### config.mk
export PLATFORM = ihp-sg13g2
export DESIGN_NAME = tms_rom_arbiter
export DESIGN_NICKNAME = d
export VERILOG_FILES = /design/src/rtl/tms_rom_arbiter.sv
export SDC_FILE = /design/constraint.sdc
export NUM_CORES = 1
export LEC_CHECK = 0
export BUFFER_PORTS_ARGS = -buffer_cell sg13g2_buf_2
export CORE_UTILIZATION = 40
export DETAILED_ROUTE_END_ITERATION = 10
export GPL_TIMING_DRIVEN = 0
export PLACE_DENSITY = 0.7
export RECOVER_POWER = 100
export SKIP_CTS_REPAIR_TIMING = 1
export SYNTH_ARGS = -nofsm -noshare
export SYNTH_HDL_FRONTEND = slang
export SYNTH_SLANG_ARGS = --single-unit
export TNS_END_PERCENT = 30
### constraint.sdc
create_clock -name wb_clk_i -period 2.8 [get_ports wb_clk_i]
set_input_delay 0.42 -clock wb_clk_i [delete_from_list [all_inputs] [get_ports wb_clk_i]]
set_output_delay 0.42 -clock wb_clk_i [all_outputs]
set_load 0.1 [all_outputs]
### src/rtl/tms_rom_arbiter.sv
// Shares a 1RW SRAM between a byte-wide core fetch port and a Wishbone slave. Core hits take 1 cycle,
// core misses 3, WB writes ack in 2 and reads in 3. Requesters hold their signals until ready/ack.
module tms_rom_arbiter (
  input  logic        wb_clk_i,
  input  logic        wb_rst_ni,
  input  logic        core_req_i,
  input  logic [10:0] core_addr_i,
  output logic        core_ready_o,
  output logic [7:0]  core_data_o,
  input  logic        wbs_cyc_i,
  input  logic        wbs_stb_i,
  input  logic        wbs_we_i,
  input  logic [31:0] wbs_adr_i,
  input  logic [31:0] wbs_dat_i,
  input  logic [3:0]  wbs_sel_i,
  output logic [31:0] wbs_dat_o,
  output logic        wbs_ack_o,
  output logic        sram_csb_o,
  output logic        sram_web_o,
  output logic [3:0]  sram_wmask_o,
  output logic [8:0]  sram_addr_o,
  output logic [31:0] sram_din_o,
  input  logic [31:0] sram_dout_i
);

  typedef enum logic [2:0] {IDLE, C_ISS, C_CAP, W_ISS, W_CAP, W_ACK} state_e;

  state_e      state_q, state_d;
  logic [31:0] buf_q, buf_d;
  logic [8:0]  tag_q, tag_d;
  logic        valid_q, valid_d;
  logic        last_wb_q, last_wb_d;
  logic        ready_q, ready_d;
  logic [7:0]  data_q, data_d;
  logic [31:0] wdat_q, wdat_d;

  logic [8:0]  core_word;
  logic [8:0]  wb_word;
  logic [4:0]  byte_lsb;
  logic        in_idle;
  logic        core_hit;
  logic        core_miss;
  logic        wb_pend;
  logic        grant_core;
  logic        grant_wb;
  logic        unused_adr;

  assign core_word  = core_addr_i[10:2];
  assign wb_word    = wbs_adr_i[10:2];
  assign byte_lsb   = {core_addr_i[1:0], 3'b000};
  assign unused_adr = ^{wbs_adr_i[31:17], wbs_adr_i[15:11], wbs_adr_i[1:0]};

  assign in_idle   = (state_q == IDLE);
  // The cycle that returns data ignores the still-held request so it cannot re-hit.
  assign core_hit  = in_idle & core_req_i & ~ready_q & valid_q & (tag_q == core_word);
  assign core_miss = in_idle & core_req_i & ~ready_q & ~core_hit;
  assign wb_pend   = in_idle & wbs_cyc_i & wbs_stb_i & wbs_adr_i[16] & ~wbs_ack_o;

  assign grant_core = core_miss & (~wb_pend | last_wb_q);
  assign grant_wb   = wb_pend & ~grant_core;

  always_comb begin
    state_d   = state_q;
    buf_d     = buf_q;
    tag_d     = tag_q;
    valid_d   = valid_q;
    last_wb_d = last_wb_q;
    ready_d   = 1'b0;
    data_d    = data_q;
    wdat_d    = wdat_q;
    case (state_q)
      IDLE: begin
        if (core_hit) begin
          ready_d = 1'b1;
          data_d  = buf_q[byte_lsb +: 8];
        end
        if (grant_core) begin
          state_d   = C_ISS;
          last_wb_d = 1'b0;
        end else if (grant_wb) begin
          state_d   = W_ISS;
          last_wb_d = 1'b1;
        end
      end
      C_ISS: state_d = C_CAP;
      C_CAP: begin
        buf_d   = sram_dout_i;
        tag_d   = core_word;
        valid_d = 1'b1;
        ready_d = core_req_i;
        if (core_req_i) data_d = sram_dout_i[byte_lsb +: 8];
        state_d = IDLE;
      end
      W_ISS: begin
        if (wbs_we_i && (wb_word == tag_q)) valid_d = 1'b0;
        state_d = wbs_we_i ? W_ACK : W_CAP;
      end
      W_CAP: begin
        wdat_d  = sram_dout_i;
        state_d = W_ACK;
      end
      W_ACK:   state_d = IDLE;
      default: state_d = IDLE;
    endcase
  end

  always_ff @(posedge wb_clk_i or negedge wb_rst_ni) begin
    if (!wb_rst_ni) begin
      state_q   <= IDLE;
      buf_q     <= '0;
      tag_q     <= '0;
      valid_q   <= 1'b0;
      last_wb_q <= 1'b1;
      ready_q   <= 1'b0;
      data_q    <= '0;
      wdat_q    <= '0;
    end else begin
      state_q   <= state_d;
      buf_q     <= buf_d;
      tag_q     <= tag_d;
      valid_q   <= valid_d;
      last_wb_q <= last_wb_d;
      ready_q   <= ready_d;
      data_q    <= data_d;
      wdat_q    <= wdat_d;
    end
  end

  assign core_ready_o = ready_q;
  assign core_data_o  = data_q;
  assign wbs_ack_o    = (state_q == W_ACK);
  assign wbs_dat_o    = wdat_q;

  assign sram_csb_o   = ~((state_q == C_ISS) | (state_q == W_ISS));
  assign sram_web_o   = (state_q == W_ISS) ? ~wbs_we_i : 1'b1;
  assign sram_addr_o  = (state_q == W_ISS) ? wb_word : core_word;
  assign sram_wmask_o = wbs_sel_i;
  assign sram_din_o   = wbs_dat_i;

endmodule

* Yosys cells after proc, flatten, opt, wreduce, memory -nomap -nowiden *
Cells that the tools add are included.

word-level totals
  register bits after elaboration = 87
  input bits = 117

operators by class
  eq/ne operators = 11
  shifts and indexed selects = 2
  mux-type cells = 15
  bitwise gates (word level) = 20
  reduce and logical (&&, ||, !) cells = 8

operators by type and width
  kind                                                             count
  32-bit by 6-bit variable part select with 8-bit output           2
  9-bit == test                                                    2
  8-bit 2-to-1 mux                                                 2
  8-bit one-hot mux with 2 select lines                            1
  3-bit one-hot mux with 4 select lines                            1
  1-bit bitwise AND                                                11
  9-bit 2-to-1 mux                                                 1
  1-bit NOT                                                        7
  3-bit by 2-bit == test with 1-bit output, second input constant  2
  3-bit == test, second input constant                             2
  1-bit 2-to-1 mux                                                 6
  3-bit 2-to-1 mux                                                 2
  2-bit nonzero test                                               3
  2-bit != test, second input constant                             2
  1-bit one-hot mux with 2 select lines                            2
  2-bit AND reduction                                              2
  3-bit by 1-bit == test with 1-bit output, second input constant  1
  3-bit logical NOT                                                1
  3-bit by 1-bit != test with 1-bit output, second input constant  1
  3-bit AND reduction                                              1
  2-bit by 1-bit != test with 1-bit output, second input constant  1
  1-bit OR                                                         2
  1-bit logical AND                                                1

* Depth between registers and ports, before layout *
Gate-level depths: netlist of the first run.

  depth after elaboration = 13
  gate-level depth with buffers = 7

* Worst setup path before layout of the first run *
No wires, ideal clock.

  path type = in2reg
  start point = input port wbs_we_i
  end point = register valid_q
  data arrival time = 1437 ps
  path slack = 1235 ps
  cell stages on the path = 3
  path through = nand3_1 nor4_1 a21oi_1

on the way
  cells in the longest elaborated chain, start to end = 3

RTL lines
  item                           line  RTL
  start, declared                12    input logic wbs_we_i,
  1-bit logical AND              95    if (wbs_we_i && (wb_word == tag_q)) valid_d = 1'b0;
  2-bit != test (no line)        n/a
  2-bit AND reduction (no line)  n/a
  end signal, assigned           121   valid_q <= valid_d;
  end, declared                  31    logic valid_q, valid_d;

No other way between the ends.
A chain may end at the register's enable or synchronous reset.

* Worst setup path after layout of the first run *
  start point = register state_q[0]
  end point = output port sram_addr_o[4]

on the way
  cells in the longest elaborated chain, start to end = 2

RTL lines
  item                                      line  RTL
  start, declared                           28    state_e state_q, state_d;
  start signal, assigned                    118   state_q <= state_d;
  3-bit by 2-bit == test with 1-bit output  136   assign sram_addr_o = (state_q == W_ISS) ? wb_word : core_word;
  9-bit 2-to-1 mux                          136
  end, declared                             21    output logic [8:0] sram_addr_o,

No other way between the ends.

==> tab_implementation.tex, run 1 <==
\begin{tabular}{lr}
\hline
Metric & Value \\
\hline
\multicolumn{2}{l}{\textbf{Global routing}} \\
\quad Global-route wire length before repair & 23800 µm \\
\quad Pin count of the biggest net entering global routing & 17 \\
\quad GRT Util Overall & 0.0765 \\
\quad Number of antenna violations at the first check in global routing & 0 \\
\quad GRT overflow & 0 \\
\quad Number of global-route vias before repair & 3116 \\
\multicolumn{2}{l}{\textbf{Route}} \\
\quad Remaining antenna violation count & 0 \\
\quad DRC violations left & 0 \\
\quad Total number of vias & 2703 \\
\quad WL/cell & 33.5 µm \\
\quad Drt initial violations & 95 \\
\quad Total wirelength of the detailed-routed design & 16100 µm \\
\quad Vias per Instance & 5.61 \\
\quad Count of TritonRoute iterations in the first routing pass & 4 \\
\multicolumn{2}{l}{\textbf{Clock tree}} \\
\quad Deepest clock path buffer count & 2 \\
\quad Clock tree from TritonCTS & done \\
\quad Clock insertion delay at the later pin of the skew report & 0.34 ns \\
\quad Clock sink count & 87 \\
\quad CTS clock-pin slew for the worst setup and hold paths & 0.04 ns \\
\quad Max H-tree Level & 4 \\
\quad Root Buffer & sg13g2\_buf\_4 \\
\quad Inserted Clock Buffers & 17 \\
\multicolumn{2}{l}{\textbf{Setup path}} \\
\quad Crit path max fanout & 8 \\
\quad Critical path launch point type & flop \\
\quad Master of the slowest instance on the critical path & sg13g2\_buf\_1 \\
\quad Critical-path cell list & nor2b\_1, nand2\_1, buf\_1, buf\_1, mux2\_2, buf\_1 \\
\quad Most common cell on crit path & sg13g2\_buf\_1 \\
\quad Launching point of the worst reg2reg path & state\_q[1] \\
\quad Setup Crit Path Kind & reg2out \\
\quad Worst stage delay on the critical path & 0.34 ns \\
\quad Endpoint class of the critical path & output pin \\
\quad Crit path required time & 2.38 ns \\
\quad Arrival time of the worst setup path & 1.68 ns \\
\quad Critical Path Source & state\_q[0] \\
\multicolumn{2}{l}{\textbf{Timing}} \\
\quad Maximum frequency from static timing analysis & 477 MHz \\
\quad Worst-Margin Slew & 0.444 ns \\
\quad Worst Skew & 0.00559 ns \\
\quad Final setup slack of the worst path & 0.702 ns \\
\quad Slew Viols, Final & 0 \\
\quad Final period demand of the worst path & 2.10 ns \\
\quad Slew margin rel. & 0.823 \\
\quad Count of endpoints failing hold in the final timing report & 0 \\
\quad Number of max-fanout violations in the final report & 1 \\
\quad RSZ-0062 raised after global routing & false \\
\quad Count of final setup violators & 0 \\
\quad Final-layout setup total negative slack & 0 ns \\
\quad Final period utilization & 0.749 \\
\multicolumn{2}{l}{\textbf{Die}} \\
\quad Number of well taps & 0 \\
\quad Top-level port count & 206 \\
\quad Initial standard-cell utilization of the core & 0.408 \\
\quad Height of the die & 170 µm \\
\quad Horizontal extent of the die & 170 µm \\
\quad Area of the die & 28800 µm² \\
\quad Floorplan row count & 35 \\
\quad Core Region & 17800 µm² \\
\multicolumn{2}{l}{\textbf{Placed design}} \\
\quad HPWL after detailed placement & 13200 µm \\
\quad Minimum setup slack after placement & 1.09 ns \\
\quad Count of buffers inserted at the top-level ports & 145 \\
\quad Last weighted congestion value of the routability-driven placer & 0.614 \\
\multicolumn{2}{l}{\textbf{Synthesis}} \\
\quad Post-Syn Nets & 404 \\
\quad Combinational family with the most area after synthesis & multiplexers \\
\quad Post-synthesis mux area share & 0.269 \\
\quad Synthesized instance count & 287 \\
\quad Simple-Gate Fraction of Synth Area & 0.0343 \\
\quad Cell area after technology mapping & 7260 µm² \\
\quad Compound-gate portion of the synthesized area & 0.0107 \\
\quad Number of warnings reported in the yosys synthesis log & 1 \\
\quad Seq/Total Area, Yosys & 0.587 \\
\quad Count of unique library cells instantiated by Yosys & 28 \\
\quad Ys flop type & sg13g2\_dfrbpq\_1 \\
\quad XOR/XNOR share of the synthesized area & 0.0360 \\
\quad Synthesis-stage register bit count & 87 \\
\quad Mapped Avg Cell Area & 25.3 µm² \\
\multicolumn{2}{l}{\textbf{Pwr}} \\
\quad Worst IR drop on VDD & 3.41 mV \\
\quad Power density cells & 645 nW/µm² \\
\quad Leakage power & 609 nW \\
\multicolumn{2}{l}{\textbf{Cells and area}} \\
\quad ANT cells & 0 \\
\quad Ratio of cells with drive above 1 in the final layout & 0.164 \\
\quad Synthesis-to-layout area growth & 23.1\% \\
\quad Count of nets after finishing & 592 \\
\multicolumn{2}{l}{\textbf{Flow run}} \\
\quad Count of maximum capacitance violations & 0 \\
\multicolumn{2}{l}{\textbf{Outcome}} \\
\quad Outcome & finished with violations \\
\quad Violated checks & fanout limit \\
\multicolumn{2}{l}{\textbf{Worst hold path}} \\
\quad Source of the worst hold timing path & sram\_dout\_i[19] \\
\quad Worst hold path class & in2reg \\
\hline
\end{tabular}
-- report_power, final --
part / internal [mW] / switching [mW] / total [mW]
sequential: 2.51 / 0.177 / 2.69
clock: 0.440 / 0.325 / 0.766
combinational: 0.695 / 1.61 / 2.30
-- metal layers --
layer | routed length (µm) | global-route usage
Metal5 | 0 | 0
Metal4 | 148 | 0
Metal2 | 8710 | 0.188
Metal3 | 7260 | 0.124
-- registers in the layout (all words and copies together) (netlist names) --
signal / cells
core_ready_o: 1
tag_q: 9
buf_q: 32
state_q: 3
core_data_o: 8
valid_q: 1
wbs_dat_o: 32
last_wb_q: 1
-- worst paths after layout --
check                      slack, ns        endpoint  cells past startpoint
min                             0.28   wbs_dat_o[19]                      2
min in group asynchronous       0.49   wbs_dat_o[26]                      2
max in group asynchronous       1.69        tag_q[3]                      4
max reg2reg                     0.93  core_data_o[3]                      9
max                             0.70  sram_addr_o[4]                      6
min reg2reg                     0.31   wbs_dat_o[24]                      1
-- cell usage in the layout (no fill, tap or decap), types with 4 or more instances in the layout --
master / instances
sg13g2_xnor2_1: 5
sg13g2_buf_8: 16
sg13g2_mux2_1: 84
sg13g2_inv_1: 14
sg13g2_xor2_1: 13
sg13g2_buf_2: 55
sg13g2_mux4_1: 8
sg13g2_dfrbpq_1: 87
sg13g2_mux2_2: 6
sg13g2_a21oi_1: 4
sg13g2_buf_1: 163
-- synthesized netlist by cell type, types with 3 or more instances --
cell type         n  area share
sg13g2_mux2_2     6       0.017
sg13g2_a21oi_1    4      0.0050
sg13g2_buf_1     43       0.043
sg13g2_inv_1      5      0.0038
sg13g2_dfrbpq_1  87        0.59
sg13g2_mux2_1    84        0.21
sg13g2_xnor2_1    5       0.010
sg13g2_buf_8      4       0.013
sg13g2_nor2_1     3      0.0030
sg13g2_mux4_1     8       0.042
sg13g2_xor2_1    13       0.026
-- final cells by class --
| class | count | area [µm²] |
|---|---|---|
| sequential | 87 | 4260 |
| timing repair buffer | 169 | 1330 |
| inverter | 5 | 27.2 |
| multi-input combinational | 146 | 2520 |
| fill | 1012 | 8850 |
| clock buffer | 17 | 392 |
| clock inverter | 9 | 49.0 |
| buffer | 49 | 356 |
-- cells by family after synthesis --
group                     count (synthesis)
buffers and inverters                    54
DFF                                      87
and+or+nand+nor                          22
muxes                                    98
xor gates and xnor gates                 18
AOI/OAI and AO/OA                         8
-- critical path, delay by kind of cell, from the launching register on --
kind / cells / cell delay (ns)
buffers and inverters: 3 / 0.67
and+or+nand+nor: 2 / 0.24
DFF: 1 / 0.24
muxes: 1 / 0.19
-- stage by stage --
stage                util  cell area, µm²  hold WS [ns]  total power, mW  instances
finish              0.502            8930         0.284             5.76        482
global route        0.502            8930         0.249             5.98        482
CTS                 0.517            9190         0.272             5.93        482
detailed placement  0.492            8750         0.307             5.16        456
global placement    0.482            8570         0.298             5.10        432
floorplan               -            7260         0.280             4.63        287
No activity file was read; power rests on OpenSTA's default activity.
==> run 2, diff against run 1 <==
Clock period 2.8 ns to 2.11 ns, I/O delays scaled along.
==> tab_implementation.tex, run 2 (synthesis gave the netlist of run 1 again) <==
\begin{tabular}{lr}
\hline
Metric & Value \\
\hline
\multicolumn{2}{l}{\textbf{Outcome}} \\
\quad Outcome & finished with violations \\
\quad Violated checks & fanout limit \\
\multicolumn{2}{l}{\textbf{Timing}} \\
\quad Final period utilization & 0.890 \\
\quad Final setup slack of the worst path & 0.232 ns \\
\quad Number of max-fanout violations in the final report & 1 \\
\quad Worst-Margin Slew & 0.444 ns \\
\quad RSZ-0062 raised after global routing & false \\
\quad Count of final setup violators & 0 \\
\quad Worst Skew & 0.00544 ns \\
\quad Final period demand of the worst path & 1.88 ns \\
\quad Slew Viols, Final & 0 \\
\quad Maximum frequency from static timing analysis & 532 MHz \\
\quad Worst hold slack & 0.181 ns \\
\quad Count of endpoints failing hold in the final timing report & 0 \\
\quad Slew margin rel. & 0.823 \\
\quad Final-layout setup total negative slack & 0 ns \\
\multicolumn{2}{l}{\textbf{Clock tree}} \\
\quad Deepest clock path buffer count & 2 \\
\quad CTS clock-pin slew for the worst setup and hold paths & 0.04 ns \\
\quad Max H-tree Level & 4 \\
\quad Inserted Clock Buffers & 17 \\
\quad Root Buffer & sg13g2\_buf\_4 \\
\quad Clock tree from TritonCTS & done \\
\quad Clock insertion delay at the later pin of the skew report & 0.33 ns \\
\quad Clock sink count & 87 \\
\multicolumn{2}{l}{\textbf{Global routing}} \\
\quad GRT overflow & 0 \\
\quad GRT Util Overall & 0.0765 \\
\quad Global-route wire length before repair & 23800 µm \\
\quad Pin count of the biggest net entering global routing & 17 \\
\quad Number of antenna violations at the first check in global routing & 0 \\
\quad Number of global-route vias before repair & 3116 \\
\multicolumn{2}{l}{\textbf{Die}} \\
\quad Core Region & 17800 µm² \\
\quad Initial standard-cell utilization of the core & 0.408 \\
\quad Area of the die & 28800 µm² \\
\quad Horizontal extent of the die & 170 µm \\
\quad Number of well taps & 0 \\
\quad Height of the die & 170 µm \\
\quad Floorplan row count & 35 \\
\quad Top-level port count & 206 \\
\multicolumn{2}{l}{\textbf{Route}} \\
\quad Remaining antenna violation count & 0 \\
\quad Total wirelength of the detailed-routed design & 16100 µm \\
\quad Drt initial violations & 95 \\
\quad Total number of vias & 2715 \\
\quad WL/cell & 33.5 µm \\
\quad Count of TritonRoute iterations in the first routing pass & 4 \\
\quad DRC violations left & 0 \\
\quad Vias per Instance & 5.63 \\
\multicolumn{2}{l}{\textbf{Cells and area}} \\
\quad ANT cells & 0 \\
\quad Final standard cell count with taps included and fillers excluded & 482 \\
\quad Count of nets after finishing & 592 \\
\quad Cell area after layout & 8940 µm² \\
\quad Ratio of cells with drive above 1 in the final layout & 0.180 \\
\quad Synthesis-to-layout area growth & 23.3\% \\
\quad Most frequent cells in the layout & 155 x sg13g2\_buf\_1, 87 x sg13g2\_dfrbpq\_1, 84 x sg13g2\_mux2\_1, 63 x sg13g2\_buf\_2, 16 x sg13g2\_buf\_8 \\
\quad Final core area utilization & 0.503 \\
\quad Number of fill cells in the layout & 1011 \\
\quad Most frequent standard cell in the layout excluding fill and tap cells & sg13g2\_buf\_1 \\
\multicolumn{2}{l}{\textbf{Setup path}} \\
\quad Crit path max fanout & 8 \\
\quad Critical path launch point type & flop \\
\quad Arrival time of the worst setup path & 2.09 ns \\
\quad CP top delay family & buffers and inverters \\
\quad Master of the slowest instance on the critical path & sg13g2\_buf\_1 \\
\quad Critical-path cell list & inv\_1, nor3\_1, buf\_1, buf\_1, buf\_1, a22oi\_1, buf\_1, buf\_1, mux2\_1 \\
\quad Most common cell on crit path & sg13g2\_buf\_1 \\
\quad Setup Crit Path Kind & reg2reg \\
\quad Number of buffer and inverter stages on the critical path & 6 \\
\quad Endpoint class of the critical path & flop \\
\quad Crit path required time & 2.33 ns \\
\quad Worst stage delay on the critical path & 0.27 ns \\
\multicolumn{2}{l}{\textbf{Placed design}} \\
\quad Minimum setup slack after placement & 0.462 ns \\
\quad Count of buffers inserted at the top-level ports & 145 \\
\quad Inst Count DP & 456 \\
\quad HPWL after detailed placement & 13200 µm \\
\quad Instance area at placement & 8750 µm² \\
\quad Last weighted congestion value of the routability-driven placer & 0.614 \\
\multicolumn{2}{l}{\textbf{Worst hold path}} \\
\quad Worst hold path class & in2reg \\
\multicolumn{2}{l}{\textbf{Pwr}} \\
\quad Worst IR drop on VDD & 3.86 mV \\
\quad Power density cells & 855 nW/µm² \\
\quad Post-layout total power & 7.65 mW \\
\quad Leakage power & 608 nW \\
\multicolumn{2}{l}{\textbf{Flow run}} \\
\quad Count of maximum capacitance violations & 0 \\
\hline
\end{tabular}
## run 2: routing by layer
| metal | wire [µm] | track usage |
|---|---|---|
| Metal2 | 8730 | 0.188 |
| Metal3 | 7260 | 0.124 |
| Metal4 | 141 | 0 |
| Metal5 | 0 | 0 |
## run 2: layout make-up
type / count / area (µm²) / area share
multi-input cells: 146 / 2520 / 0.282
flip-flops and latches: 87 / 4260 / 0.476
plain buffers: 49 / 356 / 0.0398
inverters: 5 / 27.2 / 0.00304
repair buffers: 169 / 1340 / 0.150
clock inverters: 9 / 49.0 / 0.00548
clock buffers: 17 / 392 / 0.0438
## run 2: where the power goes
group | switching [mW] | total, mW | internal, mW
Combinational | 2.13 | 3.06 | 0.927
Sequential | 0.235 | 3.57 | 3.33
Clock | 0.431 | 1.02 | 0.584
Total | 2.80 | 7.65 | 4.85
## run 2: path summary, 6_finish.rpt
kind,from,to,slack [ns],depth (start not counted)
worst max-delay path,state_q[1],core_data_o[3],0.23,9
worst min-delay path,sram_dout_i[18],wbs_dat_o[18],0.18,2
worst min register to register,wbs_dat_o[24],wbs_dat_o[24],0.31,1
worst max register to register,state_q[1],core_data_o[3],0.23,9
max in group asynchronous,wb_rst_ni,tag_q[3],1.11,4
min in group asynchronous,wb_rst_ni,wbs_dat_o[26],0.38,2
==> run 3, diff against run 2 <==
Settings changed: CELL_PAD_IN_SITES_DETAIL_PLACEMENT from default to 1, CELL_PAD_IN_SITES_GLOBAL_PLACEMENT from default to 1, CORE_UTILIZATION 40 to 39, PLACE_DENSITY 0.7 to default, PLACE_DENSITY_LB_ADDON from default to 0.1.
==> tab_implementation.tex, run 3 (synthesis gave the netlist of run 1 again) <==
\begin{tabular}{lr}
\hline
Metric & Value \\
\hline
\multicolumn{2}{l}{\textbf{Outcome}} \\
\quad Outcome & finished with violations \\
\quad Violated checks & fanout limit \\
\multicolumn{2}{l}{\textbf{Route}} \\
\quad Metal3 wire length & 7540 µm \\
\quad Total number of vias & 2702 \\
\quad DRC violations left & 0 \\
\quad Count of TritonRoute iterations in the first routing pass & 4 \\
\quad Remaining antenna violation count & 0 \\
\quad DR WL Metal4 & 50 µm \\
\quad Vias per Instance & 5.59 \\
\quad Routed length on Metal2 & 9380 µm \\
\quad Total wirelength of the detailed-routed design & 17000 µm \\
\quad Drt initial violations & 103 \\
\quad WL/cell & 35.1 µm \\
\multicolumn{2}{l}{\textbf{Die}} \\
\quad Top-level port count & 206 \\
\quad Initial standard-cell utilization of the core & 0.404 \\
\quad Area of the die & 29400 µm² \\
\quad Core Region & 18000 µm² \\
\quad Height of the die & 171 µm \\
\quad Horizontal extent of the die & 171 µm \\
\quad Number of well taps & 0 \\
\quad Floorplan row count & 35 \\
\multicolumn{2}{l}{\textbf{Clock tree}} \\
\quad Clock sink count & 87 \\
\quad Max H-tree Level & 4 \\
\quad Inserted Clock Buffers & 17 \\
\quad Root Buffer & sg13g2\_buf\_4 \\
\quad Deepest clock path buffer count & 2 \\
\quad CTS clock-pin slew for the worst setup and hold paths & 0.04 ns \\
\quad Clock insertion delay at the later pin of the skew report & 0.35 ns \\
\quad Clock tree from TritonCTS & done \\
\multicolumn{2}{l}{\textbf{Pwr}} \\
\quad Post-layout total power & 7.68 mW \\
\quad Leakage power & 582 nW \\
\quad Power share of the clock group & 0.133 \\
\quad Fraction of power consumed by sequential logic & 0.466 \\
\quad Power density cells & 856 nW/µm² \\
\quad Switching Fraction & 0.368 \\
\quad Worst IR drop on VDD & 3.69 mV \\
\quad Switching power of the nets & 2.82 mW \\
\quad Proportion of power drawn by combinational gates & 0.400 \\
\quad Internal Dissipation & 4.86 mW \\
\multicolumn{2}{l}{\textbf{Setup path}} \\
\quad Minimum setup slack among reg-to-reg paths & 0.26 ns \\
\quad Arrival time of the worst setup path & 1.54 ns \\
\quad Crit path required time & 1.79 ns \\
\quad Critical Path Source & state\_q[0] \\
\quad Crit path max fanout & 8 \\
\quad Setup Crit Path Kind & reg2out \\
\quad Launching point of the worst reg2reg path & state\_q[1] \\
\quad Critical path launch point type & flop \\
\quad Endpoint class of the critical path & output pin \\
\multicolumn{2}{l}{\textbf{Timing}} \\
\quad RSZ-0062 raised after global routing & false \\
\quad Final setup slack of the worst path & 0.250 ns \\
\quad Final period utilization & 0.881 \\
\quad Slew margin rel. & 0.821 \\
\quad Final period demand of the worst path & 1.86 ns \\
\quad Slew Viols, Final & 0 \\
\quad Maximum frequency from static timing analysis & 538 MHz \\
\quad Worst Skew & 0.00539 ns \\
\quad Final-layout setup total negative slack & 0 ns \\
\quad Count of endpoints failing hold in the final timing report & 0 \\
\quad Worst-Margin Slew & 0.448 ns \\
\quad Count of final setup violators & 0 \\
\quad Number of max-fanout violations in the final report & 1 \\
\multicolumn{2}{l}{\textbf{Global routing}} \\
\quad GRT overflow & 0 \\
\quad Number of global-route vias before repair & 3267 \\
\quad Number of antenna violations at the first check in global routing & 0 \\
\quad Pin count of the biggest net entering global routing & 17 \\
\quad Global-route wire length before repair & 25100 µm \\
\quad GRT Util Overall & 0.0805 \\
\multicolumn{2}{l}{\textbf{Placed design}} \\
\quad Minimum setup slack after placement & 0.383 ns \\
\quad Instance area at placement & 8750 µm² \\
\quad Inst Count DP & 457 \\
\quad Last weighted congestion value of the routability-driven placer & 0.599 \\
\quad HPWL after detailed placement & 13800 µm \\
\quad Count of buffers inserted at the top-level ports & 145 \\
\multicolumn{2}{l}{\textbf{Cells and area}} \\
\quad Most frequent standard cell in the layout excluding fill and tap cells & sg13g2\_buf\_1 \\
\quad Most frequent cells in the layout & 154 x sg13g2\_buf\_1, 87 x sg13g2\_dfrbpq\_1, 84 x sg13g2\_mux2\_1, 64 x sg13g2\_buf\_2, 17 x sg13g2\_buf\_8 \\
\quad ANT cells & 0 \\
\quad Count of nets after finishing & 593 \\
\quad Synthesis-to-layout area growth & 23.6\% \\
\quad Cell area after layout & 8970 µm² \\
\quad Ratio of cells with drive above 1 in the final layout & 0.184 \\
\quad Final standard cell count with taps included and fillers excluded & 483 \\
\multicolumn{2}{l}{\textbf{Worst hold path}} \\
\quad Worst hold path class & in2reg \\
\quad Source of the worst hold timing path & sram\_dout\_i[27] \\
\multicolumn{2}{l}{\textbf{Flow run}} \\
\quad Count of maximum capacitance violations & 0 \\
\hline
\end{tabular}
[run 3: cell type report]
cell class | instances | area [µm²]
fillers | 1161 | 9000
flip-flops and latches | 87 | 4260
multi-input cells | 146 | 2520
repair buffers | 170 | 1350
clock buffers | 17 | 392
plain buffers | 49 | 372
clock inverters | 9 | 49.0
inverters | 5 | 27.2
[run 3: routing by layer]
layer	vias up	global-route usage	share of wire
Metal1	1443	-	-
Metal2	1253	0.200	0.55
Metal3	6	0.128	0.44
Metal4	0	0.000932	0.0029
Metal5	-	0	0
[run 3: path summary, 6_finish.rpt]
check                                      end  depth (start not counted)
max in group asynchronous             buf_q[0]                          5
min in group asynchronous             tag_q[2]                          3
worst max register to register  core_data_o[2]                          9
worst min-delay path             wbs_dat_o[27]                          2
worst min register to register      state_q[1]                          2
worst max-delay path            sram_addr_o[4]                          6
[run 3: power by group through the flow]
stage / Clock (mW) / Combinational (mW) / Sequential [mW]
3_5_place_dp: 0 / 3.26 / 3.61
2_1_floorplan: 0 / 1.28 / 4.87
5_1_grt: 1.11 / 3.25 / 3.65
4_1_cts: 1.03 / 3.26 / 3.60
3_3_place_gp: 0 / 3.19 / 3.60
6_report: 1.02 / 3.08 / 3.58
[run 3: metrics by stage]
stage	hold slack (ns)	util
after detailed placement	0.306	0.487
after CTS	0.161	0.512
after global routing	0.141	0.499
after global placement	0.296	0.477
after floorplan	0.280	-
final	0.171	0.499
[run 3: critical path: stages, from the launching register on]
cell and delay (ns):
sg13g2_dfrbpq_1 0.25, sg13g2_nor2b_1 0.18, sg13g2_nand2_1 0.08, sg13g2_buf_1 0.10, sg13g2_buf_1 0.20, sg13g2_mux2_2 0.19, sg13g2_buf_2 0.21
